`src/rtl/cordic_voice_sched.sv`:
```
// Time-multiplexes one CORDIC sine core across NUM_VOICES oscillators, one sample per enabled voice per frame.
// Phase is held in [-pi/2, pi/2] and folded with a negate flag so the core only ever sees a quarter-wave-safe angle.
module cordic_voice_sched #(
  parameter int NUM_VOICES = 8,
  parameter int VW         = $clog2(NUM_VOICES)
) (
  input  logic                  clk,
  input  logic                  rst,
  input  logic                  sample_tick,
  input  logic [NUM_VOICES-1:0] voice_en,
  input  logic                  cfg_we,
  input  logic [VW-1:0]         cfg_voice,
  input  logic [29:0]           cfg_delta,
  output logic [23:0]           cordic_angle,
  output logic                  cordic_start,
  input  logic                  cordic_busy,
  input  logic                  cordic_out_valid,
  input  logic [15:0]           cordic_out,
  output logic                  smp_valid,
  output logic [VW-1:0]         smp_voice,
  output logic [15:0]           smp_data,
  output logic                  frame_done,
  output logic                  overrun
);

  localparam logic [31:0] PI_HALF = 32'h3243F6A8;
  localparam logic [31:0] PI      = 32'h6487ED51;

  typedef enum logic [2:0] {IDLE, SCAN, ISSUE, WAIT, EMIT} state_t;

  state_t                  state;
  logic [VW-1:0]           v;
  logic [31:0]             phase [NUM_VOICES];
  logic [NUM_VOICES-1:0]   neg;
  logic [29:0]             delta [NUM_VOICES];

  logic [31:0] cur_phase;
  logic [31:0] t_sum;
  logic        fold;
  logic        last;

  always_comb begin
    cur_phase = phase[v];
    t_sum     = cur_phase + {2'b00, delta[v]};
    fold      = !t_sum[31] && (t_sum > PI_HALF);
    last      = (v == VW'(NUM_VOICES - 1));
  end

  // Start is decoded from state so it tracks busy in the same cycle.
  assign cordic_start = (state == ISSUE) && !cordic_busy && !rst;

  always_ff @(posedge clk) begin
    if (rst) begin
      for (int i = 0; i < NUM_VOICES; i++) delta[i] <= '0;
    end else if (cfg_we) begin
      delta[cfg_voice] <= cfg_delta;
    end
  end

  always_ff @(posedge clk) begin
    if (rst) begin
      state        <= IDLE;
      v            <= '0;
      neg          <= '0;
      cordic_angle <= '0;
      smp_valid    <= 1'b0;
      smp_voice    <= '0;
      smp_data     <= '0;
      frame_done   <= 1'b0;
      overrun      <= 1'b0;
      for (int i = 0; i < NUM_VOICES; i++) phase[i] <= '0;
    end else begin
      smp_valid  <= 1'b0;
      frame_done <= 1'b0;
      // The frame_done cycle still belongs to the finishing frame.
      if (sample_tick && (state != IDLE || frame_done)) overrun <= 1'b1;
      case (state)
        IDLE: begin
          if (sample_tick && !frame_done) begin
            state <= SCAN;
            v     <= '0;
          end
        end
        SCAN: begin
          if (voice_en[v]) begin
            state        <= ISSUE;
            cordic_angle <= cur_phase[30:7];
          end else if (last) begin
            state      <= IDLE;
            frame_done <= 1'b1;
          end else begin
            v <= v + 1'b1;
          end
        end
        ISSUE: begin
          if (!cordic_busy) state <= WAIT;
        end
        WAIT: begin
          if (cordic_out_valid) begin
            state     <= EMIT;
            smp_valid <= 1'b1;
            smp_voice <= v;
            smp_data  <= neg[v] ? (~cordic_out + 16'd1) : cordic_out;
          end
        end
        EMIT: begin
          phase[v] <= fold ? (t_sum - PI) : t_sum;
          if (fold) neg[v] <= ~neg[v];
          if (last) begin
            state      <= IDLE;
            frame_done <= 1'b1;
          end else begin
            state <= SCAN;
            v     <= v + 1'b1;
          end
        end
        default: state <= IDLE;
      endcase
    end
  end

endmodule

```
`config.mk`:
```
export PLATFORM = asap7
export DESIGN_NAME = cordic_voice_sched
export DESIGN_NICKNAME = d
export VERILOG_FILES = /design/src/rtl/cordic_voice_sched.sv
export SDC_FILE = /design/constraint.sdc
export NUM_CORES = 1
export LEC_CHECK = 0
export BUFFER_PORTS_ARGS = -buffer_cell BUFx2_ASAP7_75t_R
export CORE_ASPECT_RATIO = 0.5
export CORE_UTILIZATION = 40
export CORNER = WC
export CTS_CLUSTER_SIZE = 40
export DETAILED_ROUTE_END_ITERATION = 12
export GPL_TIMING_DRIVEN = 1
export PLACE_DENSITY_LB_ADDON = 0.1
export SKIP_LAST_GASP = 1
export SYNTH_ARGS = -nofsm -noshare
export SYNTH_HDL_FRONTEND = slang
export SYNTH_SLANG_ARGS = --single-unit
```
`constraint.sdc`:
```
# times in ps, capacitances in fF
create_clock -name clk -period 1295 [get_ports clk]
set_input_delay 194.25 -clock clk [delete_from_list [all_inputs] [get_ports clk]]
set_output_delay 194.25 -clock clk [all_outputs]
set_load 3 [all_outputs]
```
==> results.txt, run 1 <==
run status = finished, final reports clean
Gate Count Post-Synth = 3465
most frequent standard cell in the layout excluding fill and tap cells = DFFHQNx1_ASAP7_75t_R
buffering stage count on the worst path with inverters included = 3
TNS Setup = 0 ps
starting DRC count in detailed routing = 665
final critical-path share of the clock period = 98.5%
Floorplan Core Area = 0.00114 sq mm
area fraction in compound gates after synthesis = 37.3%
signed area change from the synthesized netlist to the final layout = 3.74%
slew at the pin closest to its max-slew limit = 314 ps
Final Hold Viols = 0
synthesized-area fraction occupied by and/or/nand/nor cells = 15.6%
largest family of logic cells by synthesized area = compound AO/OA/AOI/OAI gates
average vias per placed instance = 9.15
post-synthesis share of cell area spent on xor and xnor gates = 2.60%
antenna diode count = 0
RSZ-0062 raised after global routing = true
starting density of the core = 40.5%
asr flop ratio synth = 0%
weighted congestion at the end of routability-driven global placement = 0.592
least setup slack across all paths after layout = 19.2 ps
Startpoint Class = flip-flop
total power consumption of the routed design = 1.69 mW
number of warnings printed during yosys synthesis = 1
WHS Endpoint = phase[3][6]$_SDFFCE_PN0P_
slowest library cell on the worst path = DFFHQNx3_ASAP7_75t_R
largest net degree at the start of global routing = 67
Max Clock Skew = 16.2 ps
overall die width = 50.1 um
Max Fanout on Critical Path = 19
critical hold path startpoint = phase[3][6]$_SDFFCE_PN0P_
hold crit path type = flip-flop to flip-flop
capturing element type of the critical path = flip-flop
half-perimeter wire length after detailed placement = 8730 um
Hold Path Depth = 1
Cell Count Post-Placement = 3570
required time of the critical path = 1407 ps
clock input transition at the sequential cells of the worst setup and hold paths = 24 ps
Worst Reg2Reg Path Length in Cells = 19
number of port buffers = 109
placement-stage worst setup slack = 46.4 ps
Die Ht = 26.1 um
Worst R2R End = phase[0][4]$_SDFFCE_PN0P_
most used cells in the layout excluding fill and tap cells = DFFHQNx1_ASAP7_75t_R (556), INVx1_ASAP7_75t_R (329), NAND2x1_ASAP7_75t_R (289)
total I/O pin count = 110
synthesized area per cell = 0.134 sq um
register-to-register path setup slack = 19 ps
Seq cells post-synth = 559
worst ir drop on vdd = 2130 uV
Post-route DRC = 0
Layout Cells excl Fill = 3627
sequential cell area fraction in the yosys report = 35.2%
maximum level of the CTS H-tree = 1
clock period minus worst slack = 1276 ps
worst skew pair latency = 129 ps
sum of routed wire length over all layers = 12800 um
buffer type at the clock tree root = BUFx16f_ASAP7_75t_R
Resized Gates After CTS = 0
Leak = 6710 nW
row count = 88
WL per Instance = 3.52 um
relative slew slack = 1.95%
wire length of the first global-routing pass = 17900 um
total gr overflow = 0
die area = 0.00131 sq mm
power per unit of standard cell area = 3520 mW/mm^2
via count = 33.2k
synthesized cell area = 463 sq um
Sinks on Clock Net = 559
maximum clock frequency = 784 MHz
max-cap violations = 0
net count after synthesis = 3529
number of setup violations in the final report = 0
share of the core filled with cells in the final layout = 42.1%
final max-slew violation count = 0
slowest cell delay on critical path = 114 ps
CTS max path bufs = 3
overall global routing resource usage = 11.3%
number of buffers inserted by post-CTS setup repair = 0
WP data arrival = 1388 ps
number of buffers added to fix hold violations after cts = 0
share of cells above drive strength 1 = 33.7%
Top delay family on crit path = compound AO/OA/AOI/OAI gates
remaining number of nets flagged by the antenna check after routing = 0
number of distinct library cells after synthesis = 45
number of buffers created by CTS = 30
net count of the finished layout = 3446
most used flip-flop cell after synthesis = DFFHQNx1_ASAP7_75t_R
adder and majority gate portion of the synthesized area = 0.639%
crit-path cells = BUFx6f, BUFx2, NAND2x1, OA211x2, OR3x1, OA211x2, OR2x2, AND3x2, AO21x1, OR4x1, OA22x2, AO32x1, OR5x1, OA221x2, AO21x2, BUFx6f, AO21x1, AO32x1, OA21x2
CTS tree = done
class of the most critical setup path = flip-flop to flip-flop
number of global-route vias before repair = 27.4k
number of detailed-route iterations in the first pass = 4
[routing by layer]
layer	up-vias	share of wire, %	track usage (%)	wire length [um]
M5	2	1.2	0.946	156
M4	130	11	3.93	1410
M7	-	0	0	0
M2	19074	48	32.1	6060
M3	1905	40	18.8	5120
M1	12075	-	-	-
M6	0	0.0078	0	1
[kinds of logic after synthesis]
family          after synthesis
compound gates             1353
flops                       559
simple gates                792
buf+inv                     664
fa+ha+maj                    22
xor+xnor                     75
[flip-flops by register name (all words and copies together) (netlist names), 3 cells and up, named ones only]
register / cells
cordic_angle: 24
state: 3
smp_voice: 3
neg: 8
phase: 256
smp_data: 16
v: 3
delta: 240
[worst max path at each step]
stage | start | to | slack, ps | depth (start not counted)
after floorplan | flip-flop | phase[0][12]$_SDFFCE_PN0P_ | 149 | 23
after global placement | flip-flop | phase[0][11]$_SDFFCE_PN0P_ | 55 | 18
after detailed placement | flip-flop | phase[0][21]$_SDFFCE_PN0P_ | 46 | 18
after CTS | flip-flop | phase[5][21]$_SDFFCE_PN0P_ | 33 | 18
after global routing | flip-flop | phase[0][4]$_SDFFCE_PN0P_ | -3 | 20
final | flip-flop | phase[0][4]$_SDFFCE_PN0P_ | 19 | 19
[through the flow]
step / hold slack, ps / instance area (sq um)
after floorplan: 74.7 / 463
after global placement: 76.4 / 463
after detailed placement: 76.7 / 463
after CTS: 77.6 / 480
after global routing: 79.5 / 480
final: 77.4 / 480
[where the power goes]
part | internal (mW) | switching (mW) | total (mW)
sequential | 0.432 | 0.0152 | 0.449
clock | 0.222 | 0.150 | 0.373
combinational | 0.316 | 0.547 | 0.868
total | 0.970 | 0.713 | 1.69
[synth_stat cells, types with 8 or more instances]
| library cell | n | area [sq um] |
|---|---|---|
| AO21x1_ASAP7_75t_R | 160 | 14.0 |
| AND2x2_ASAP7_75t_R | 77 | 6.74 |
| AOI21x1_ASAP7_75t_R | 21 | 2.45 |
| XOR2x2_ASAP7_75t_R | 45 | 7.22 |
| OAI21x1_ASAP7_75t_R | 260 | 30.3 |
| OA211x2_ASAP7_75t_R | 248 | 28.9 |
| MAJx2_ASAP7_75t_R | 21 | 2.76 |
| NOR2x1_ASAP7_75t_R | 27 | 2.36 |
| INVx1_ASAP7_75t_R | 333 | 14.6 |
| BUFx3_ASAP7_75t_R | 20 | 1.75 |
| OR4x1_ASAP7_75t_R | 18 | 1.84 |
| NOR3x1_ASAP7_75t_R | 14 | 2.25 |
| OA21x2_ASAP7_75t_R | 238 | 24.3 |
| AND3x1_ASAP7_75t_R | 56 | 4.90 |
| DFFHQNx1_ASAP7_75t_R | 559 | 163 |
| AO211x2_ASAP7_75t_R | 86 | 20.1 |
| AOI211x1_ASAP7_75t_R | 71 | 12.4 |
| AO31x2_ASAP7_75t_R | 13 | 3.03 |
| OR2x2_ASAP7_75t_R | 88 | 7.70 |
| OR3x1_ASAP7_75t_R | 151 | 13.2 |
| AND5x1_ASAP7_75t_R | 12 | 1.40 |
| AOI22x1_ASAP7_75t_R | 8 | 1.17 |
| AO221x1_ASAP7_75t_R | 11 | 1.60 |
| BUFx2_ASAP7_75t_R | 302 | 22.0 |
| XNOR2x2_ASAP7_75t_R | 30 | 4.81 |
| AND4x1_ASAP7_75t_R | 45 | 4.59 |
| OAI22x1_ASAP7_75t_R | 209 | 30.5 |
| NAND2x1_ASAP7_75t_R | 289 | 25.3 |
[layout make-up]
class / instances / area (sq um)
Fill cell: 5503 / 662
Multi-Input combinational cell: 2243 / 260
Sequential cell: 559 / 163
Timing Repair Buffer: 215 / 18.3
Clock buffer: 46 / 16.1
Inverter: 333 / 14.7
Tap cell: 221 / 6.44
Clock inverter: 10 / 1.14
Note: power is estimated with default switching activity, not from simulation.
==> inputs of run 2 (changes only) <==
--- a/config.mk
+++ b/config.mk
@@ -13,6 +13,7 @@
 export DETAILED_ROUTE_END_ITERATION = 12
 export GPL_TIMING_DRIVEN = 1
 export PLACE_DENSITY_LB_ADDON = 0.1
+export RECOVER_POWER = 100
 export SKIP_LAST_GASP = 1
 export SYNTH_ARGS = -nofsm -noshare
 export SYNTH_HDL_FRONTEND = slang
==> run 2 against run 1 <==
  * The flow now finishes with violations (max-slew violations)
  * Critical path depth is the same
  * Clock power barely moved
  * Maximum frequency increased by 0.14%
  * Hold slack worse by 0.18 ps
  * Die area unchanged
  * Final cell count unchanged
  * Sequential cell count unchanged
  * Critical path type unchanged
  * Critical endpoint unchanged
==> results.txt, run 2 (synthesis results as in run 1) <==
run status = complete, but fails checks
violations in the final reports = max-slew violations
signed area change from the synthesized netlist to the final layout = 3.59%
total power consumption of the routed design = 1.69 mW (about the same)
remaining number of nets flagged by the antenna check after routing = 0 (unchanged)
final critical-path share of the clock period = 98.4% (-0.14 points)
Floorplan Core Area = 0.00114 sq mm (unchanged)
Post-route DRC = 0 (unchanged)
crit-path cells = BUFx6f, BUFx2, NAND2x1, OA211x2, OR3x1, OA211x2, OR2x2, AND3x2, AO21x1, OR4x1, OA22x2, AO32x1, OR5x1, OA221x2, AO21x2, BUFx6f, AO21x1, AO32x1, OA21x2
row count = 88 (unchanged)
Final Hold Viols = 0 (unchanged)
starting density of the core = 40.5% (unchanged)
half-perimeter wire length after detailed placement = 8730 um (unchanged)
slowest cell delay on critical path = 114 ps (about the same)
worst skew pair latency = 129 ps (about the same)
top flop regs = phase: 256 flops, delta: 240 flops, cordic_angle: 24 flops
slew at the pin closest to its max-slew limit = 597 ps (+284 ps)
net count of the finished layout = 3446 (unchanged)
Max Fanout on Critical Path = 19 (unchanged)
worst ir drop on vdd = 2120 uV (-0.19%)
count of filler cells inserted in the layout = 5508 (+0.091%)
capturing element type of the critical path = flip-flop
power per unit of standard cell area = 3520 mW/mm^2 (+0.17%)
area of combinational cells with multiple inputs = 260 sq um (about the same)
number of detailed-route iterations in the first pass = 4 (unchanged)
slowest library cell on the worst path = DFFHQNx3_ASAP7_75t_R
maximum level of the CTS H-tree = 1 (unchanged)
largest net degree at the start of global routing = 67 (unchanged)
Biggest register = phase
register-to-register path setup slack = 21 ps (+2 ps)
starting DRC count in detailed routing = 721 (+8.4%)
max-cap violations = 0 (unchanged)
number of port buffers = 109 (unchanged)
clock input transition at the sequential cells of the worst setup and hold paths = 24 ps (about the same)
number of global-route vias before repair = 27.4k (unchanged)
required time of the critical path = 1407 ps (about the same)
number of buffers added to fix hold violations after cts = 0 (unchanged)
Leak = 6680 nW (-0.37%)
class of the most critical setup path = flip-flop to flip-flop
Die Ht = 26.1 um (unchanged)
relative slew slack = -86.7% (-89 points)
number of setup violations in the final report = 0 (unchanged)
WP data arrival = 1386 ps (-2 ps)
CTS max path bufs = 3 (unchanged)
buffer type at the clock tree root = BUFx16f_ASAP7_75t_R
Sinks on Clock Net = 559 (unchanged)
total gr overflow = 0 (unchanged)
area taken by flip-flops and latches = 163 sq um (unchanged)
total I/O pin count = 110 (unchanged)
most used cells in the layout excluding fill and tap cells = DFFHQNx1_ASAP7_75t_R (556), INVx1_ASAP7_75t_R (330), NAND2x1_ASAP7_75t_R (290)
most frequent standard cell in the layout excluding fill and tap cells = DFFHQNx1_ASAP7_75t_R
wire length of the first global-routing pass = 17900 um (unchanged)
clock period minus worst slack = 1274 ps (-1.76 ps)
number of buffers inserted by post-CTS setup repair = 0 (unchanged)
overall global routing resource usage = 11.3% (unchanged)
Startpoint Class = flip-flop
RSZ-0062 raised after global routing = true
overall die width = 50.1 um (unchanged)
Max Clock Skew = 16.3 ps (+0.119 ps)
CTS tree = done
final max-slew violation count = 643 (+643)
weighted congestion at the end of routability-driven global placement = 0.592 (unchanged)
smallest hold slack = 77.2 ps (-0.178 ps)
antenna diode count = 0 (unchanged)
average vias per placed instance = 9.17 (+0.22%)
die area = 0.00131 sq mm (unchanged)
hold crit path type = flip-flop to flip-flop
maximum clock frequency = 785 MHz (+0.14%)
number of buffers created by CTS = 30 (unchanged)
Largest register FFs = 256 (unchanged)
sum of routed wire length over all layers = 12700 um (-0.11%)
share of cells above drive strength 1 = 33.6% (-0.059 points)
WL per Instance = 3.51 um (-0.11%)
via count = 33.3k (+0.22%)
## run 2: cell count changes in the layout (fill, tap and decap cells not counted), moves of 3 or more
cell                previous run  this run
BUFx2_ASAP7_75t_R            164       178
BUFx6f_ASAP7_75t_R            23        20
BUFx3_ASAP7_75t_R             14        10
BUFx5_ASAP7_75t_R             15         9
## run 2: worst paths after layout
path,startpoint,end,depth (start not counted)
max,flip-flop,phase[0][4]$_SDFFCE_PN0P_,19
min,phase[3][6]$_SDFFCE_PN0P_,phase[3][6]$_SDFFCE_PN0P_,1
min reg2reg,phase[3][6]$_SDFFCE_PN0P_,phase[3][6]$_SDFFCE_PN0P_,1
max reg2reg,flip-flop,phase[0][4]$_SDFFCE_PN0P_,19
## run 2: routing by layer
metal,track usage (%),routed length (um),up-vias
M1,-,-,12075
M2,32.1,6050,19158
M3,18.8,5110,1896
M4,3.93,1410,130
M5,0.946,160,0
M6,0,0,0
M7,0,0,-
## run 2: through the flow
| step | util (%) | TNS (ps) | cells | worst slack, ps | cell area [sq um] |
|---|---|---|---|---|---|
| 4_1_cts | 42.0 | 0 | 3626 | 32.7 | 480 |
| 3_3_place_gp | 40.5 | 0 | 3570 | 54.8 | 463 |
| 2_1_floorplan | - | 0 | 3465 | 149 | 463 |
| 6_report | 42.0 | 0 | 3627 | 20.9 | 480 |
| 5_1_grt | 42.0 | -3.12 | 3627 | -3.12 | 480 |
| 3_5_place_dp | 40.5 | 0 | 3570 | 46.4 | 463 |
## run 2: cell type report
type	count	share of cell area, %
clock inverter	10	0.237
clock buffer	46	3.36
tap	221	1.34
inverter	333	3.06
multi-input combinational	2243	54.3
sequential	559	34.0
timing repair buffer	215	3.69
## run 2: critical path, delay by kind of cell (launching register included)
family                 cells  cell delay, ps
AO/OA/AOI/OAI             10             593
flip-flops                 1             114
buffers and inverters      3             175
AND/OR/NAND/NOR            6             350
## run 2: power breakdown
part / switching [mW] / internal, mW
Clock: 0.150 / 0.222
Sequential: 0.0151 / 0.432
Combinational: 0.547 / 0.317
## run 2: repair_timing
action | CTS | global route
hold endpoints to repair | 0 | 0
endpoints found under the setup margin | 0 | 49
resized for setup | 0 | 0
==> inputs of run 3 (changes only) <==
--- a/config.mk
+++ b/config.mk
@@ -5,10 +5,11 @@
 export SDC_FILE = /design/constraint.sdc
 export NUM_CORES = 1
 export LEC_CHECK = 0
-export BUFFER_PORTS_ARGS = -buffer_cell BUFx2_ASAP7_75t_R
+export BUFFER_PORTS_ARGS = -buffer_cell BUFx4_ASAP7_75t_R
 export CORE_ASPECT_RATIO = 0.5
 export CORE_UTILIZATION = 40
 export CORNER = WC
+export CTS_BUF_LIST = BUFx16f_ASAP7_75t_R
 export CTS_CLUSTER_SIZE = 40
 export DETAILED_ROUTE_END_ITERATION = 12
 export GPL_TIMING_DRIVEN = 1
==> run 3 against run 2 <==
  * The run still ends with max-slew violations unresolved
  * Critical path depth stayed put
  * Non-clock buffer count is 1 lower
  * Final cell count is 0.19% lower
  * Sequential power hardly changed
  * Sequential share of layout area is 0.10 points higher
  * Via count is 0.74% lower
  * Design area is 0.30% lower
  * First-iteration DRC count is 4.3% lower
  * Hold slack worse by 0.60 ps
  * Clock power is 22% lower
  * Global-route usage hardly changed
  * Critical endpoint is now phase[4][4]$_SDFFCE_PN0P_
  * Highest routed layer is now M6
==> results.txt, run 3 (synthesis results as in run 1) <==
Max Clock Skew = 16.8 ps (+0.443 ps)
overall global routing resource usage = 11.3% (about the same)
placement-stage worst setup slack = 43.9 ps (-2.45 ps)
RSZ-0062 raised after global routing = false
Leak = 6690 nW (+0.16%)
TNS Setup = 0 ps (unchanged)
number of port buffers = 109 (unchanged)
number of detailed-route iterations in the first pass = 4 (unchanged)
top flop regs = phase: 256 flops, delta: 240 flops, cordic_angle: 24 flops
signed area change from the synthesized netlist to the final layout = 3.28%
share of cells above drive strength 1 = 33.4% (-0.20 points)
weighted congestion at the end of routability-driven global placement = 0.597 (+0.95%)
total power consumption of the routed design = 1.61 mW (-4.8%)
overall die width = 50.1 um (unchanged)
Startpoint Class = flip-flop
wire length of the first global-routing pass = 18000 um (+0.31%)
maximum level of the CTS H-tree = 1 (unchanged)
largest net degree at the start of global routing = 65 (-3.0%)
number of setup violations in the final report = 0 (unchanged)
class of the most critical setup path = flip-flop to flip-flop
power per unit of standard cell area = 3360 mW/mm^2 (-4.6%)
number of buffers inserted by post-CTS setup repair = 0 (unchanged)
capturing element type of the critical path = flip-flop
Post-route DRC = 0 (unchanged)
least setup slack across all paths after layout = 27.0 ps (+6.11 ps)
Resized Gates After CTS = 0 (unchanged)
CTS tree = done
total I/O pin count = 110 (unchanged)
worst skew pair latency = 124 ps (-5 ps)
number of global-route vias before repair = 27.6k (+0.74%)
Biggest register = phase
area taken by flip-flops and latches = 163 sq um (unchanged)
maximum clock frequency = 789 MHz (+0.48%)
starting density of the core = 40.5% (unchanged)
share of the core filled with cells in the final layout = 41.9% (-0.13 points)
WL per Instance = 3.50 um (-0.40%)
number of buffers added to fix hold violations after cts = 0 (unchanged)
starting DRC count in detailed routing = 690 (-4.3%)
Die Ht = 26.1 um (unchanged)
via count = 33.0k (-0.74%)
register-to-register path setup slack = 27 ps (+6 ps)
row count = 88 (unchanged)
max-cap violations = 0 (unchanged)
half-perimeter wire length after detailed placement = 8710 um (-0.18%)
average vias per placed instance = 9.12 (-0.55%)
total gr overflow = 0 (unchanged)
Max Fanout on Critical Path = 38 (+19)
antenna diode count = 0 (unchanged)
count of filler cells inserted in the layout = 5585 (+1.4%)
clock input transition at the sequential cells of the worst setup and hold paths = 32 ps (+8 ps)
CTS max path bufs = 3 (unchanged)
WP data arrival = 1374 ps (-12 ps)
run status = complete, but fails checks
most used cells in the layout excluding fill and tap cells = DFFHQNx1_ASAP7_75t_R (556), INVx1_ASAP7_75t_R (333), NAND2x1_ASAP7_75t_R (290)
final critical-path share of the clock period = 97.9% (-0.47 points)
relative slew slack = -52.2% (+34 points)
remaining number of nets flagged by the antenna check after routing = 0 (unchanged)
slew at the pin closest to its max-slew limit = 487 ps (-110 ps)
sum of routed wire length over all layers = 12700 um (-0.60%)
clock period minus worst slack = 1268 ps (-6.11 ps)
final max-slew violation count = 547 (-15%)
net count of the finished layout = 3443 (-0.087%)
violations in the final reports = max-slew violations
buffer type at the clock tree root = BUFx16f_ASAP7_75t_R
Sinks on Clock Net = 559 (unchanged)
Floorplan Core Area = 0.00114 sq mm (unchanged)
hold crit path type = flip-flop to flip-flop
Final Hold Viols = 0 (unchanged)
worst ir drop on vdd = 2650 uV (+25%)
Largest register FFs = 256 (unchanged)
required time of the critical path = 1401 ps (-6 ps)
most frequent standard cell in the layout excluding fill and tap cells = DFFHQNx1_ASAP7_75t_R
die area = 0.00131 sq mm (unchanged)
number of buffers created by CTS = 29 (-3.3%)
area of combinational cells with multiple inputs = 260 sq um (about the same)
[run 3: cell types whose count changed in the layout (fill, tap and decap cells not counted), sizes merged]
cell | before | now
OAI21 | 261 | 260
CKINVDC | 1 | 3
BUF | 261 | 247
INV | 342 | 348
[run 3: worst paths after layout]
kind                                                  from  cells after the start                          to
worst max-delay path                             flip-flop                     19   phase[4][4]$_SDFFCE_PN0P_
worst max register to register                   flip-flop                     19   phase[4][4]$_SDFFCE_PN0P_
worst min register to register  phase[3][15]$_SDFFCE_PN0P_                      1  phase[3][15]$_SDFFCE_PN0P_
worst min-delay path            phase[3][15]$_SDFFCE_PN0P_                      1  phase[3][15]$_SDFFCE_PN0P_
[run 3: per-layer routing]
metal	part of all wire [%]	GRT usage, %	vias up	wire (um)
M3	41	19.4	1783	5210
M6	0.024	0	0	3
M7	0	0	-	0
M1	-	-	12063	-
M2	47	31.8	19049	5980
M4	11	3.61	116	1350
M5	0.91	0.721	2	115
[run 3: area by class of cell]
cell class                      instances  area share [%]
Multi-Input combinational cell       2242            54.4
Sequential cell                       559            34.1
Timing Repair Buffer                  214            4.40
Inverter                              333            3.07
Clock buffer                           33            2.21
Tap cell                              221            1.35
Clock inverter                         18           0.418
[run 3: critical path: stages (launching register included)]
cell	delay, ps
DFFHQNx3_ASAP7_75t_R	110
BUFx2_ASAP7_75t_R	57
BUFx6f_ASAP7_75t_R	62
NAND2x1_ASAP7_75t_R	21
OA211x2_ASAP7_75t_R	59
OR3x1_ASAP7_75t_R	73
OA211x2_ASAP7_75t_R	79
OR2x2_ASAP7_75t_R	54
AND4x1_ASAP7_75t_R	42
AND2x2_ASAP7_75t_R	36
OA211x2_ASAP7_75t_R	52
OR4x1_ASAP7_75t_R	87
OR5x1_ASAP7_75t_R	87
OR4x1_ASAP7_75t_R	69
OR4x1_ASAP7_75t_R	60
AO21x2_ASAP7_75t_R	66
BUFx6f_ASAP7_75t_R	48
AO21x1_ASAP7_75t_R	36
AO32x1_ASAP7_75t_R	75
OA21x2_ASAP7_75t_R	48
[run 3: through the flow]
step	std cells	instance area [sq um]	hold WS, ps
final	3620	478	76.6
after global routing	3620	478	78.7
after CTS	3616	479	77.1
after detailed placement	3565	466	76.7
after global placement	3565	466	76.9
after floorplan	3465	463	74.7
[run 3: power by group]
| part | switching, mW | total [mW] | internal (mW) |
|---|---|---|---|
| clock | 0.149 | 0.291 | 0.142 |
| sequential | 0.0147 | 0.448 | 0.432 |
| combinational | 0.539 | 0.869 | 0.325 |
